## config.mk

```make
export PLATFORM = ihp-sg13g2
export DESIGN_NAME = pwm_decoder_flat
export DESIGN_NICKNAME = d
export VERILOG_FILES = /design/src/rtl/pwm_decoder_if.sv /design/src/rtl/pwm_decoder.sv /design/src/flat_wrapper.sv
export SDC_FILE = /design/constraint.sdc
export NUM_CORES = 1
export LEC_CHECK = 0
export BUFFER_PORTS_ARGS = -buffer_cell sg13g2_buf_2
export CORE_MARGIN = 17
export CORE_UTILIZATION = 55
export CTS_CLUSTER_SIZE = 4
export DETAILED_ROUTE_END_ITERATION = 7
export PLACE_DENSITY = 0.76
export SKIP_LAST_GASP = 1
export SYNTH_ARGS = -nofsm -noshare
export SYNTH_HDL_FRONTEND = slang
export SYNTH_SLANG_ARGS = --single-unit
```

## constraint.sdc

```tcl
create_clock -name clk -period 3.1 [get_ports clk]
set_clock_uncertainty 0.2 [all_clocks]
set_input_delay 0.31 -clock clk [delete_from_list [all_inputs] [get_ports clk]]
set_output_delay 0.31 -clock clk [all_outputs]
set_load 0.01 [all_outputs]
```

## src/rtl/pwm_decoder_if.sv

```systemverilog
`default_nettype none
// ============================================================================
// Module   : pwm_decoder_if
// Purpose  : Bundles the PWM input and the duty/period measurement outputs
//            of pwm_decoder into one connection.
// Signals  : pwm_in     - raw asynchronous PWM waveform
//            duty_cycle - last measured duty, 0..100 percent
//            period     - last measured period in clk cycles, 0 after timeout
//            valid      - one-cycle pulse when duty_cycle/period update
//            overrun    - one-cycle pulse when a period is dropped
// Modports : master - source of pwm_in, consumer of measurements
//            slave  - the decoder itself
// Revision : 1.0 - initial release
// ============================================================================
interface pwm_decoder_if #(
  parameter int CNT_W = 16
);
  logic             pwm_in;
  logic [6:0]       duty_cycle;
  logic [CNT_W-1:0] period;
  logic             valid;
  logic             overrun;

  modport master (
    output pwm_in,
    input  duty_cycle,
    input  period,
    input  valid,
    input  overrun
  );

  modport slave (
    input  pwm_in,
    output duty_cycle,
    output period,
    output valid,
    output overrun
  );
endinterface
`default_nettype wire

```

## src/rtl/pwm_decoder.sv

```systemverilog
`default_nettype none
// ============================================================================
// Module   : pwm_decoder
// Purpose  : Measures period and high time of an asynchronous PWM input and
//            reports the duty cycle as floor(H*100/P), clamped to 100, using a
//            sequential restoring divider. A stuck input is reported through a
//            timeout that yields 0 % or 100 % with period 0.
// Ports    : clk   - system clock, all logic on posedge
//            clr_n - asynchronous active-low clear
//            bus   - pwm_decoder_if.slave (pwm_in in; duty_cycle, period,
//                    valid, overrun out)
// Revision : 1.0 - initial release
// ============================================================================
module pwm_decoder #(
  parameter int CNT_W = 16
) (
  input  logic         clk,
  input  logic         clr_n,
  pwm_decoder_if.slave bus
);

  localparam int               NW        = CNT_W + 7;       // dividend width
  localparam int               SW        = $clog2(NW + 1);  // step counter width
  localparam logic [CNT_W-1:0] CNT_MAX   = '1;
  localparam logic [SW-1:0]    LAST_STEP = SW'(NW - 1);

  typedef enum logic [1:0] {
    IDLE    = 2'd0,
    MEASURE = 2'd1,
    DIVIDE  = 2'd2
  } state_t;

  state_t           state;
  logic             s1, s2, s3;
  logic [CNT_W-1:0] pcnt, hcnt;
  logic [NW-1:0]    dividend;   // shifts out dividend bits, shifts in quotient
  logic [CNT_W-1:0] rem;
  logic [CNT_W-1:0] divisor;
  logic [SW-1:0]    step;
  logic [6:0]       duty_cycle;
  logic [CNT_W-1:0] period;
  logic             valid, overrun;

  logic             rise, timeout, fits;
  logic [CNT_W:0]   rem_sh;
  logic [CNT_W-1:0] rem_nx;
  logic [NW-1:0]    quo_nx;
  logic [6:0]       duty_sat;

  // A falling edge needs no explicit detector: hcnt simply stops counting
  // while s2 is low, so an unreferenced fall has no effect.
  assign rise    = s2 & ~s3;
  assign timeout = (state != DIVIDE) && (pcnt == CNT_MAX) && !rise;

  always_ff @(posedge clk or negedge clr_n) begin
    if (!clr_n) begin
      s1 <= 1'b0;
      s2 <= 1'b0;
      s3 <= 1'b0;
    end else begin
      s1 <= bus.pwm_in;
      s2 <= s1;
      s3 <= s2;
    end
  end

  // Both counters restart at 1 on a rise so that, at the next rise, pcnt is
  // the rise-to-rise distance and hcnt includes the rise cycle itself.
  always_ff @(posedge clk or negedge clr_n) begin
    if (!clr_n) begin
      pcnt <= '0;
      hcnt <= '0;
    end else begin
      if (rise)
        pcnt <= CNT_W'(1);
      else if (timeout)
        pcnt <= '0;
      else if (pcnt != CNT_MAX)
        pcnt <= pcnt + CNT_W'(1);

      if (rise)
        hcnt <= CNT_W'(1);
      else if (s2 && (hcnt != CNT_MAX))
        hcnt <= hcnt + CNT_W'(1);
    end
  end

  // One restoring-division step. The remainder always stays below the
  // divisor, so the subtraction result fits in CNT_W bits whenever it is kept.
  always_comb begin
    rem_sh   = {rem, dividend[NW-1]};
    fits     = (rem_sh >= {1'b0, divisor});
    rem_nx   = fits ? (rem_sh[CNT_W-1:0] - divisor) : rem_sh[CNT_W-1:0];
    quo_nx   = {dividend[NW-2:0], fits};
    duty_sat = (quo_nx > NW'(100)) ? 7'd100 : quo_nx[6:0];
  end

  always_ff @(posedge clk or negedge clr_n) begin
    if (!clr_n) begin
      state      <= IDLE;
      dividend   <= '0;
      rem        <= '0;
      divisor    <= '0;
      step       <= '0;
      duty_cycle <= '0;
      period     <= '0;
      valid      <= 1'b0;
      overrun    <= 1'b0;
    end else begin
      valid   <= 1'b0;
      overrun <= 1'b0;
      case (state)
        IDLE, MEASURE: begin
          if (rise) begin
            if (state == MEASURE) begin
              dividend <= NW'(hcnt) * NW'(100);
              divisor  <= pcnt;
              rem      <= '0;
              step     <= '0;
              state    <= DIVIDE;
            end else begin
              state    <= MEASURE;
            end
          end else if (timeout) begin
            duty_cycle <= s2 ? 7'd100 : 7'd0;
            period     <= '0;
            valid      <= 1'b1;
            state      <= IDLE;
          end
        end
        DIVIDE: begin
          if (rise) begin
            // New period arrived before the result: drop it and restart.
            overrun  <= 1'b1;
            dividend <= NW'(hcnt) * NW'(100);
            divisor  <= pcnt;
            rem      <= '0;
            step     <= '0;
          end else begin
            dividend <= quo_nx;
            rem      <= rem_nx;
            if (step == LAST_STEP) begin
              duty_cycle <= duty_sat;
              period     <= divisor;
              valid      <= 1'b1;
              state      <= MEASURE;
            end else begin
              step <= step + SW'(1);
            end
          end
        end
        default: state <= IDLE;
      endcase
    end
  end

  assign bus.duty_cycle = duty_cycle;
  assign bus.period     = period;
  assign bus.valid      = valid;
  assign bus.overrun    = overrun;

endmodule
`default_nettype wire

```

## src/flat_wrapper.sv

```systemverilog
// flat-port wrapper written by rule: the top's interface ports become plain ports
module pwm_decoder_flat 
#(
  parameter int CNT_W = 16
)
  (clk, clr_n, bus_pwm_in, bus_duty_cycle, bus_period, bus_valid, bus_overrun);
  pwm_decoder_if #(.CNT_W(CNT_W)) bus_i ();
  input  logic clk;
  input  logic clr_n;
  input wire logic [$bits(bus_i.pwm_in)-1:0] bus_pwm_in;
  output wire logic [$bits(bus_i.duty_cycle)-1:0] bus_duty_cycle;
  output wire logic [$bits(bus_i.period)-1:0] bus_period;
  output wire logic [$bits(bus_i.valid)-1:0] bus_valid;
  output wire logic [$bits(bus_i.overrun)-1:0] bus_overrun;
  assign bus_i.pwm_in = bus_pwm_in;
  assign bus_duty_cycle = bus_i.duty_cycle;
  assign bus_period = bus_i.period;
  assign bus_valid = bus_i.valid;
  assign bus_overrun = bus_i.overrun;
  pwm_decoder #(.CNT_W(CNT_W)) u_core (.clk(clk), .clr_n(clr_n), .bus(bus_i));
endmodule
```

Yosys cells after proc, flatten, opt, wreduce, memory -nomap -nowiden --
Cells that the tools add are included.
Storage, ports and cells: bits in registers 122, input bits 3, output and inout bits 25, logic and storage cells 101
Operators by class: add/subtract/negate cells 4, multiply operators 1, order comparisons 2, equality and inequality tests 16, muxes and demuxes 48, bitwise gates (word level) 2, reduce and logical (&&, ||, !) cells 14
Operator list (number):
- two-way mux 16 bit | 16
- one-hot mux 16 bit (2 select lines) | 3
- two-way mux 23 bit | 3
- one-hot mux 23 bit (2 select lines) | 1
- two-way mux 7 bit | 6
- adder 16 x 1 -> 16 bit (second input constant) | 2
- != test 16 bit (second input constant) | 2
- greater-than comparator 23 x 7 -> 1 bit (second input constant) | 1
- multiplier 16 x 5 -> 21 bit (second input constant) | 1
- two-way mux 5 bit | 4
- greater-or-equal comparator 17 x 16 -> 1 bit | 1
- equality test 16 bit (second input constant) | 1
- subtractor 16 bit | 1
- one-hot mux 7 bit (2 select lines) | 1
- two-way mux 2 bit | 5
- != test 2 x 1 -> 1 bit (second input constant) | 5
- one-hot mux 5 bit (2 select lines) | 1
- AND reduction 4 bit | 2
- two-way mux 1 bit | 6
- != test 2 bit (second input constant) | 3
- AND reduction 3 bit | 2
- adder 5 x 1 -> 5 bit (second input constant) | 1
- equality test 5 bit (second input constant) | 1
- AND reduction 5 bit | 1
- other kinds (14) | 17

Depth between registers and ports, before layout --
Gate-level depths: netlist of run 1.
depth after elaboration 7, depth in mapped cells 15, depth with buffers taken out 11

Least setup slack after synthesis of run 1 --
OpenSTA, ideal clock, no wires.
path kind flip-flop to flip-flop, from register u_core.hcnt[2], to register u_core.dividend[19], setup time 127 ps, arrival time 1690 ps, data required time 2773 ps, slack 1083 ps, stages on the path, launching flop included 14, buffers on the path 2, period minus slack after synthesis 2017 ps, path through dfrbpq_1 -> buf_8 -> nand2b_1 -> mux2_1 -> xnor2_1 -> a22oi_1 -> a221oi_1 -> or3_1 -> buf_4 -> a22oi_1 -> nor3_2 -> a21oi_2 -> mux2_1 -> a22oi_1
On the way: longest elaborated chain between the ends 4, elaborated cells between the ends (all ways) 5, those cells by class mul (1); mux (4)
RTL lines:
- start, declared | line pwm_decoder.sv:35 | logic [CNT_W-1:0] pcnt, hcnt;
- start signal, assigned | line pwm_decoder.sv:84 | hcnt <= hcnt + CNT_W'(1);
- multiplier 16 x 5 -> 21 bit * | line pwm_decoder.sv:116, pwm_decoder.sv:135
- two-way mux 23 bit | line pwm_decoder.sv:115 | if (state == MEASURE) begin
- two-way mux 23 bit | line pwm_decoder.sv:114 | if (rise) begin
- one-hot mux 23 bit (2 select lines) * | line pwm_decoder.sv:112 | case (state)
- end signal, assigned | line pwm_decoder.sv:116 | dividend <= NW'(hcnt) * NW'(100);
- end signal, assigned | line pwm_decoder.sv:135 | dividend <= NW'(hcnt) * NW'(100);
- end signal, assigned | line pwm_decoder.sv:140 | dividend <= quo_nx;
- end, declared | line pwm_decoder.sv:36 | logic [NW-1:0] dividend;
Mark *: on every way between the ends. The rest lies on a longest branch, timed or not. The select of a mux whose other input is x is not followed. A chain may end at the register's enable or synchronous reset.

Worst setup path in the final report of run 1 --
from register u_core.dividend[22], to register u_core.rem[8]
On the way: longest elaborated chain between the ends 4, elaborated cells between the ends (all ways) 5, those cells by class add/sub (1); order compare (1); mux (3)
RTL lines:
- subtractor 16 bit / greater-or-equal comparator 17 x 16 -> 1 bit (equally long branches) | line pwm_decoder.sv:93, pwm_decoder.sv:92
- two-way mux 16 bit * | line pwm_decoder.sv:93 | rem_nx = fits ? (rem_sh[CNT_W-1:0] - divisor) : rem_sh[CNT_W-1:0];
- two-way mux 16 bit * | line pwm_decoder.sv:132 | if (rise) begin
- one-hot mux 16 bit (2 select lines) * | line pwm_decoder.sv:112
- end signal, assigned | line pwm_decoder.sv:141 | rem <= rem_nx;
- end, declared | line pwm_decoder.sv:37 | logic [CNT_W-1:0] rem;
Mark *: on every way between the ends. The rest lies on a longest branch, timed or not.

==> results.py, run 1 <==
metrics = {
    "logic_synthesis": {
        "synth-compound-area-share_pct": 16.41,
        "muxShareOfSynthArea_pct": 2.768,
        "syn-num-nets": 1054,
        "synth_xor_area_share_pct": 9.435,
        "seq_area_frac_synth_pct": 39.64,
        "syn_inst": 1051,
        "synth_simple_gate_area_share_pct": 23.72,
        "synth_comb_area_leader": "simple AND/OR/NAND/NOR gates",
        "ys_warn_count": 1,
        "yosysUniqueCellTypes": 33,
        "avgSynthCellArea_um2": 14.35,
        "netlist_area_um2": 15080,
        "synth-seq-cells": 122,
    },
    "detailed_routing": {
        "metal2_length_um": 13900,
        "finalWirelength_um": 26900,
        "metal4_wirelength_um": 773,
        "ant_nets": 0,
        "metal3_wirelength_um": 12230,
        "num_vias": 7354,
        "vias_per_cell": 6.417,
        "dr.pass1.iters": 4,
        "wl_per_cell_um": 23.47,
        "drtIter0Drc": 460,
        "routed.top_layer": "Metal4",
        "drcViolationCount": 0,
    },
    "floorplan": {
        "design.core.area_um2": 26840,
        "chipWidth_um": 199.6,
        "die_area_um2": 39830,
        "initial_utilization_pct": 56.18,
        "die_y_um": 199.6,
        "io_pins": 28,
        "rows": 43,
        "tapCellCount": 0,
    },
    "power_and_ir_drop": {
        "total_leakage_power_nw": 740.6,
        "p_int_mw": 4.577,
        "pwr-share-seq_pct": 44.1,
        "power.density_nw_per_um2": 366.3,
        "clkPwrFrac_pct": 35.0,
        "power_frac_comb_pct": 20.9,
        "p_sw_mw": 1.532,
        "ir_drop_mv": 3.757,
        "p_sw_share_pct": 25.08,
    },
    "critical_path": {
        "critPathMaxFanout": 7,
        "crit_required_ns": 3.13,
        "cp-start-kind": "register",
        "crit_type": "register to register",
        "endpoint_kind": "register",
        "critPathArrivalTime_ns": 2.64,
    },
    "clock_tree": {
        "clock_path_buffers": 3,
        "clock_latency_ns": 0.37,
        "cts_root_buf": "buf_8",
        "cts.repair.resized": 0,
        "ctsHtreeMaxLevel": 5,
        "path_clk_slew_ns": 0.02,
        "cts_buffers": 49,
        "cts.sinks": 122,
        "cts_tree": "done",
    },
    "timing": {
        "fin_tns_setup_ns": 0,
        "fmax_mhz": 382.7,
        "period_share_pct": 84.29,
        "timing.hold.ws_ns": 0.07805,
        "period_needed_ns": 2.613,
        "worst_pin_slew_ns": 0.5368,
        "timing.final.max_slew_violations": 0,
        "rsz0062_at_grt": "false",
        "hold_viol": 0,
        "finalSetupViolCount": 0,
        "relSlewSlack_pct": 78.59,
        "drv_fanout": 1,
    },
    "final_layout": {
        "finalNonFillerCells": 1146,
        "syn_to_final_growth_pct": 10.64,
        "antenna_cells": 0,
        "layout_common_cells": "nand2_1 (145), dfrbpq_1 (122), o21ai_1 (118), buf_1 (94), nor2_1 (89)",
        "final_util_pct": 62.16,
        "drive_gt1_share_pct": 7.504,
        "layout_commonest_cell": "nand2_1",
        "nNetsFinal": 1145,
    },
    "place": {
        "io_buffers": 27,
        "finalWeightedCongestion": 0.4476,
        "dp_cells": 1088,
        "dp_hpwl_um": 20010,
    },
    "global_route": {
        "grt_pass1_vias": 6992,
        "grt_start_max_net_pins": 17,
        "antenna_found_initial": 0,
        "gr-total-overflow": 0,
        "grt_pass1_wl_um": 43020,
        "track_usage_pct": 9.034,
    },
    "outcome": {
        "status": "complete, but fails checks",
        "violations": "fanout limit",
    },
    "flow_run": {
        "drv_cap": 0,
    },
    "hold_path": {
        "hp-class": "register to register",
    },
}
[flip-flops by register name, indices dropped and copies added, names as in the netlist, 5 cells and up]
| signal | count |
|---|---|
| u_core.bus.period | 16 |
| u_core.step | 5 |
| u_core.pcnt | 16 |
| u_core.hcnt | 16 |
| u_core.rem | 16 |
| u_core.bus.duty_cycle | 7 |
| u_core.divisor | 16 |
| u_core.dividend | 23 |
[metal layers]
metal,global-route usage [%],vias up
Metal1,-,3824
Metal2,22.52,3365
Metal3,14.48,165
Metal4,0,0
Metal5,0,-
[worst paths after layout]
check	startpoint	endpoint	slack [ns]	depth (start not counted)
max in group asynchronous	clr_n	u_core.divisor[6]	1.49	5
setup / recovery	u_core.dividend[22]	u_core.rem[8]	0.49	12
min in group asynchronous	clr_n	u_core.hcnt[3]	0.38	2
setup reg to reg	u_core.dividend[22]	u_core.rem[8]	0.49	12
hold / removal	u_core.bus.period[15]	u_core.bus.period[15]	0.08	2
hold reg to reg	u_core.bus.period[15]	u_core.bus.period[15]	0.08	2
[synthesized netlist by cell type]
cell	instances	share of area, %
a21o_1	20	1.7
inv_1	52	1.9
buf_1	45	2.2
buf_2	19	1.1
dfrbpq_1	122	40
nor3_2	1	0.11
and2_1	17	1.0
nor2b_1	19	1.1
nand3_1	34	2.0
or3_1	5	0.42
nand3b_1	5	0.42
nand2_1	145	7.0
nor3_1	26	1.6
a21oi_1	54	3.2
nor2_1	89	4.3
xnor2_1	65	6.3
or4_1	5	0.48
mux2_1	23	2.8
buf_8	12	1.9
a22oi_1	34	2.4
nand4_1	9	0.65
o21ai_1	118	7.1
nor4_1	5	0.36
a21oi_2	3	0.29
and4_1	3	0.29
buf_4	10	0.96
xor2_1	33	3.2
and3_1	8	0.67
or2_1	12	0.72
and4_2	1	0.11
a221oi_1	17	1.6
nand2_2	3	0.22
nand2b_1	37	2.2
[cell type report]
class,instances,area [um^2]
Fill cell,1373,10160
Multi-Input combinational cell,791,7891
Sequential cell,122,5977
Clock buffer,49,1504
Timing Repair Buffer,126,994.3
Inverter,52,283.0
Clock inverter,6,32.66
[critical path: stages, from the launching register on]
cell      delay, ns
dfrbpq_1       0.26
nand2b_1       0.11
a221oi_1       0.13
or4_1          0.23
nand4_1        0.08
nand4_1        0.16
a22oi_1        0.17
o21ai_1        0.12
a221oi_1       0.47
buf_1          0.26
nand2_1        0.09
xnor2_1        0.11
o21ai_1        0.10
[stage by stage]
stage / area, um^2 / power [mW] / worst slack (ns)
2_1_floorplan: 15080 / 3.721 / 1.083
3_3_place_gp: 15100 / 3.917 / 0.5906
3_5_place_dp: 15100 / 3.951 / 0.5263
4_1_cts: 16670 / 6.108 / 0.5143
5_1_grt: 16680 / 6.383 / 0.2334
6_report: 16680 / 6.110 / 0.4870
[repair_timing]
action                    4_1_cts  5_1_grt
setup buffers                   0        0
hold endpoints to repair        2        1
hold buffers                    2        1
[power groups by stage]
stage               combinational, mW  clock (mW)  sequential (mW)
floorplan                        1.10           0             2.62
global placement                 1.22           0             2.70
detailed placement               1.25           0             2.70
CTS                              1.26        2.15             2.69
global route                     1.42        2.24             2.72
finish                           1.28        2.14             2.69
[logic make-up (layout without fill, tap and decap cells)]
family,Yosys count,count (layout)
compound gates,246,246
xor+xnor,98,98
buf+inv,138,233
flops,122,122
mux,23,23
simple gates,424,424
No activity file was read; power rests on OpenSTA's default activity.
==> inputs of run 2 (changes only) <==
ABC_AREA = 1   (was not set)
clock period = 2.5 ns   (was 3.1 ns; I/O delays follow)
==> results.py, run 2 <==
metrics = {
    "outcome": {
        "status": "complete, but fails checks",
        "violations": "fanout limit, setup timing",
    },
    "logic_synthesis": {
        "syn-num-nets": 932,
        "syn_inst": 929,
        "ys_top_cells_by_count": "nand2_1 (152), o21ai_1 (134), dfrbpq_1 (122)",
        "seq_area_frac_synth_pct": 45.62,
        "synth_top_cell_by_area": "dfrbpq_1",
        "synth_top_area_share_pct": 45.62,
        "yosysUniqueCellTypes": 33,
        "synth.area.top_cells": "dfrbpq_1 (46%), o21ai_1 (9.3%), nand2_1 (8.4%)",
        "ys_warn_count": 1,
        "synth.most_common_cell": "nand2_1",
        "synth-seq-cells": 122,
        "avgSynthCellArea_um2": 14.10,
        "synth-main-ff-cell": "dfrbpq_1",
        "netlist_area_um2": 13100,
    },
    "detailed_routing": {
        "num_vias": 6681,
        "vias_per_cell": 6.057,
        "wl_per_cell_um": 22.66,
        "metal4_wirelength_um": 1202,
        "metal3_wirelength_um": 11320,
        "drcViolationCount": 0,
        "drtIter0Drc": 404,
        "dr.pass1.iters": 5,
        "finalWirelength_um": 24990,
        "ant_nets": 0,
        "metal2_length_um": 12410,
    },
    "timing": {
        "fin_tns_setup_ns": -2.595,
        "period_needed_ns": 2.652,
        "drv_fanout": 1,
        "period_share_pct": 106.1,
        "relSlewSlack_pct": 84.31,
        "timing.final.max_slew_violations": 0,
        "fmax_mhz": 377.1,
        "rsz0062_at_grt": "true",
        "worst_pin_slew_ns": 0.3935,
        "hold_viol": 0,
        "fin_ws_ns": -0.1518,
        "finalSetupViolCount": 24,
    },
    "final_layout": {
        "largest_register_ffs": 23,
        "syn_to_final_growth_pct": 19.18,
        "layout_commonest_cell": "nand2_1",
        "drive_gt1_share_pct": 13.87,
        "final_util_pct": 67.23,
        "nNetsFinal": 1102,
        "layout_common_cells": "nand2_1 (143), o21ai_1 (134), inv_1 (121), buf_1 (120), dfrbpq_1 (116)",
        "antenna_cells": 0,
        "largest-register": "u_core.dividend",
    },
    "hold_path": {
        "hp-start": "u_core.s2",
        "hp-class": "register to register",
    },
    "floorplan": {
        "design.core.area_um2": 23220,
        "tapCellCount": 0,
        "die_area_um2": 35470,
        "rows": 40,
        "die_y_um": 188.3,
        "io_pins": 28,
        "chipWidth_um": 188.3,
        "initial_utilization_pct": 56.41,
    },
    "flow_run": {
        "drv_cap": 0,
    },
    "global_route": {
        "track_usage_pct": 9.258,
        "grt-busiest-layer": "Metal2",
        "metal3_usage_pct": 15.30,
        "grt_start_max_net_pins": 17,
        "grt_pass1_vias": 6621,
        "gr-total-overflow": 0,
        "grtUsagemetal2_pct": 22.08,
        "grt_pass1_wl_um": 39490,
        "use_metal4_pct": 0.4648,
        "antenna_found_initial": 0,
    },
    "clock_tree": {
        "path_clk_slew_ns": 0.02,
        "cts_tree": "done",
        "clock_path_buffers": 3,
        "cts.sinks": 122,
        "cts_buffers": 49,
        "ctsHtreeMaxLevel": 5,
        "clock_latency_ns": 0.37,
        "cts_root_buf": "buf_8",
    },
    "critical_path": {
        "endpoint_kind": "register",
        "crit_top_cell": "o21ai_1",
        "crit_type": "register to register",
        "cpMaxStageDelayCell": "dfrbpq_2",
        "cp-start-kind": "register",
        "crit_required_ns": 2.53,
        "crit_path_max_incr_delay_ns": 0.19,
        "cpLargestDelayFamily": "simple AND/OR/NAND/NOR gates",
        "timing.rr.start": "u_core.rem[0]",
        "critPathArrivalTime_ns": 2.68,
        "startpoint": "u_core.rem[0]",
        "critPathBufInv": 3,
        "critPathMaxFanout": 5,
    },
    "place": {
        "dp_hpwl_um": 17250,
        "io_buffers": 27,
        "finalWeightedCongestion": 0.4592,
    },
    "power_and_ir_drop": {
        "ir_drop_mv": 20.31,
        "power.density_nw_per_um2": 502.0,
        "total_leakage_power_nw": 585.6,
    },
}
==> run 2: routing by layer <==
layer | vias up | part of all wire, %
Metal5 | - | 0.27
Metal4 | 5 | 4.8
Metal1 | 3446 | -
Metal2 | 3027 | 50
Metal3 | 203 | 45
==> run 2: layout make-up <==
type                    instances  area [um^2]
multi-input cells             646         6096
fillers                      1106         7610
clock inverters                 6        32.66
inverters                     120        673.1
flip-flops and latches        122         5988
clock buffers                  49         1504
repair buffers                160         1321
==> run 2: report_power, final <==
group / internal, mW / total (mW) / switching (mW)
clock network: 1.90 / 2.66 / 0.764
logic: 0.800 / 1.93 / 1.13
registers: 3.09 / 3.25 / 0.153
total: 5.79 / 7.84 / 2.05
==> run 2: worst paths after layout <==
path	depth (start not counted)	endpoint	slack (ns)
min in group asynchronous	2	u_core.divisor[6]	0.33
worst min register to register	0	u_core.s3	0.05
worst min-delay path	0	u_core.s3	0.05
worst max register to register	25	u_core.rem[1]	-0.15
worst max-delay path	25	u_core.rem[1]	-0.15
max in group asynchronous	5	u_core.dividend[16]	1.11
==> run 2: cells by family after synthesis <==
kind of cell | count (synthesis) | share of synthesized area, %
simple gates | 371 | 23.57
compound gates | 217 | 16.05
buf+inv | 161 | 8.337
flops | 122 | 45.62
xor+xnor | 58 | 6.426
==> run 2: what timing repair did <==
item | in CTS | in global routing
endpoints found under the hold margin | 5 | 0
pin swaps | 4 | 24
gates resized for setup | 2 | 30
setup endpoints to repair | 13 | 51
hold buffers | 3 | 0
setup buffers | 32 | 28
==> run 2: worst register-to-register path, stage delays in order (launching register included) <==
cell	delay, ns
dfrbpq_2	0.19
xnor2_1	0.10
buf_1	0.10
nand2_2	0.05
o21ai_1	0.08
nand2_1	0.09
o21ai_1	0.11
a21oi_2	0.12
a21oi_2	0.11
o21ai_1	0.11
nor2_2	0.08
nor2_2	0.05
o21ai_1	0.13
nand2_2	0.09
o21ai_1	0.13
nand2_1	0.08
nand2b_2	0.05
nand2b_2	0.05
nand2_2	0.03
nand3_1	0.11
nand2_2	0.11
inv_4	0.06
buf_8	0.08
nand2_2	0.04
nand3_1	0.11
o21ai_1	0.06
==> run 2: stage by stage <==
stage               cell area (um^2)  setup WS (ns)  hold WS, ns  std cells  total power [mW]
finish                         15610        -0.1518      0.05462       1103             7.839
global route                   15610        -0.3337      0.06357       1103             8.187
CTS                            15320       -0.01411      0.05954       1081             7.531
detailed placement             13500      -0.008263     -0.01424        991             4.712
global placement               13500        0.07854     -0.01474        991             4.687
floorplan                      13100         0.1157     -0.01642        929             4.425
==> inputs of run 3 (changes only) <==
ABC_AREA = not set   (was 1)
SLEW_MARGIN = 10   (was not set)
==> results.py, run 3 (synthesized netlist as in run 1, its figures left out) <==
metrics = {
    "power_and_ir_drop": {
        "p_sw_mw": 1.907,
        "clkPwrFrac_pct": 35.0,
        "finalPower_mw": 7.607,
        "pwr-share-seq_pct": 44.0,
        "total_leakage_power_nw": 733.4,
        "p_int_mw": 5.699,
        "power_frac_comb_pct": 21.1,
        "power.density_nw_per_um2": 452.3,
        "ir_drop_mv": 6.276,
        "p_sw_share_pct": 25.07,
    },
    "final_layout": {
        "final_util_pct": 62.66,
        "finalNonFillerCells": 1160,
        "syn_to_final_growth_pct": 11.54,
        "largest-register": "u_core.dividend",
        "layout_commonest_cell": "nand2_1",
        "largest_register_ffs": 23,
        "drive_gt1_share_pct": 8.534,
        "antenna_cells": 0,
        "layout_common_cells": "nand2_1 (145), dfrbpq_1 (122), o21ai_1 (118), buf_1 (95), nor2_1 (89)",
        "fillers": 1387,
        "nNetsFinal": 1159,
        "postLayoutCellArea_um2": 16820,
    },
    "critical_path": {
        "cp-start-kind": "register",
        "r2r_slack_ns": 0.19,
        "endpoint_kind": "register",
        "critPathArrivalTime_ns": 2.36,
        "cpMaxStageDelayCell": "dfrbpq_1",
        "crit_type": "register to register",
        "critPathMaxFanout": 7,
        "reg2reg_depth": 13,
        "critPathBufInv": 2,
        "crit_path_max_incr_delay_ns": 0.28,
        "cpLargestDelayFamily": "simple AND/OR/NAND/NOR gates",
        "path_cells": "buf_1 -> buf_1 -> nand2b_1 -> a21oi_1 -> nand2b_1 -> a22oi_1 -> nand2_1 -> or3_1 -> and2_1 -> a21oi_1 -> mux2_1 -> o21ai_1 -> or2_1",
        "cp.depth": 13,
        "crit_required_ns": 2.55,
    },
    "place": {
        "io_buffers": 27,
        "dp_hpwl_um": 20330,
        "dp_cells": 1101,
        "finalWeightedCongestion": 0.4466,
        "placed_cell_area_um2": 15220,
    },
    "outcome": {
        "violations": "fanout limit",
        "status": "complete, but fails checks",
    },
    "clock_tree": {
        "clock_latency_ns": 0.37,
        "cts_tree": "done",
        "clock_path_buffers": 3,
        "path_clk_slew_ns": 0.02,
        "cts_root_buf": "buf_8",
        "cts_buffers": 49,
        "ctsHtreeMaxLevel": 5,
        "cts.sinks": 122,
    },
    "floorplan": {
        "design.core.area_um2": 26840,
        "die_area_um2": 39830,
        "io_pins": 28,
        "tapCellCount": 0,
        "die_y_um": 199.6,
        "chipWidth_um": 199.6,
        "rows": 43,
        "initial_utilization_pct": 56.18,
    },
    "global_route": {
        "gr-total-overflow": 0,
        "grt_pass1_vias": 7276,
        "grt_start_max_net_pins": 17,
        "antenna_found_initial": 0,
        "grt_pass1_wl_um": 44010,
        "track_usage_pct": 9.209,
    },
    "hold_path": {
        "hp-class": "register to register",
        "hold-path-cell-count": 2,
    },
    "timing": {
        "period_share_pct": 92.42,
        "relSlewSlack_pct": 86.07,
        "hold_viol": 0,
        "finalSetupViolCount": 0,
        "drv_fanout": 1,
        "worst_pin_slew_ns": 0.3493,
        "timing.hold.ws_ns": 0.07647,
        "fmax_mhz": 432.8,
        "timing.final.max_slew_violations": 0,
        "period_needed_ns": 2.311,
    },
    "detailed_routing": {
        "drcViolationCount": 0,
        "finalWirelength_um": 27160,
        "drtIter0Drc": 406,
        "wl_per_cell_um": 23.42,
        "dr.pass1.iters": 5,
        "num_vias": 7414,
        "ant_nets": 0,
        "vias_per_cell": 6.391,
    },
    "flow_run": {
        "drv_cap": 0,
    },
}
-- run 3: changes by cell type in the layout (fill, tap and decap cells not counted), moves of 13 or more --
cell,before,now
inv_1,121,58
nand2_2,35,3
a22oi_1,7,34
nor2_1,62,89
buf_1,120,95
mux2_1,0,23
nand2b_1,14,37
xnor2_1,44,65
xor2_1,14,33
o21ai_1,134,118
and2_1,4,17
-- run 3: worst reg2reg max path: stages (launching register included) --
cell	delay, ns
dfrbpq_1	0.28
buf_1	0.19
buf_1	0.13
nand2b_1	0.11
a21oi_1	0.07
nand2b_1	0.17
a22oi_1	0.18
nand2_1	0.08
or3_1	0.22
and2_1	0.11
a21oi_1	0.09
mux2_1	0.20
o21ai_1	0.09
or2_1	0.08
-- run 3: cell type report --
class	instances	area [um^2]	share of cell area, %
timing repair buffer	140	1130	6.721
sequential	122	5977	35.54
clock buffer	49	1504	8.944
inverter	52	283.0	1.683
clock inverter	6	32.66	0.1942
multi-input combinational	791	7891	46.92
-- run 3: stage by stage --
step	setup TNS (ns)	setup WS (ns)
floorplan	0	0.4834
global placement	0	0.1938
detailed placement	0	0.1505
CTS	0	0.1267
global route	-0.02019	-0.02019
finish	0	0.1894
-- run 3: path summary, 6_finish.rpt --
check / start / endpoint
max: u_core.hcnt[6] / u_core.dividend[16]
min: u_core.bus.period[13] / u_core.bus.period[13]
max reg2reg: u_core.hcnt[6] / u_core.dividend[16]
min reg2reg: u_core.bus.period[13] / u_core.bus.period[13]
max in group asynchronous: clr_n / u_core.divisor[5]
min in group asynchronous: clr_n / u_core.dividend[2]
-- run 3: power groups by stage --
stage | sequential, mW | clock [mW] | combinational, mW
5_1_grt | 3.38 | 2.77 | 1.78
3_3_place_gp | 3.35 | 0 | 1.52
6_report | 3.34 | 2.66 | 1.60
2_1_floorplan | 3.25 | 0 | 1.37
3_5_place_dp | 3.36 | 0 | 1.55
4_1_cts | 3.34 | 2.67 | 1.57
-- run 3: per-layer routing --
layer	wire length (um)	vias up	GRT usage [%]
Metal1	-	3852	-
Metal2	13660	3385	22.22
Metal3	12550	173	15.23
Metal4	931	4	0.1233
Metal5	23	-	0
-- run 3: what timing repair did --
item | in CTS | in global routing
endpoints found under the hold margin | 3 | 0
setup buffers | 0 | 1
endpoints found under the setup margin | 0 | 9
gates resized for setup | 0 | 2
hold buffers | 3 | 0
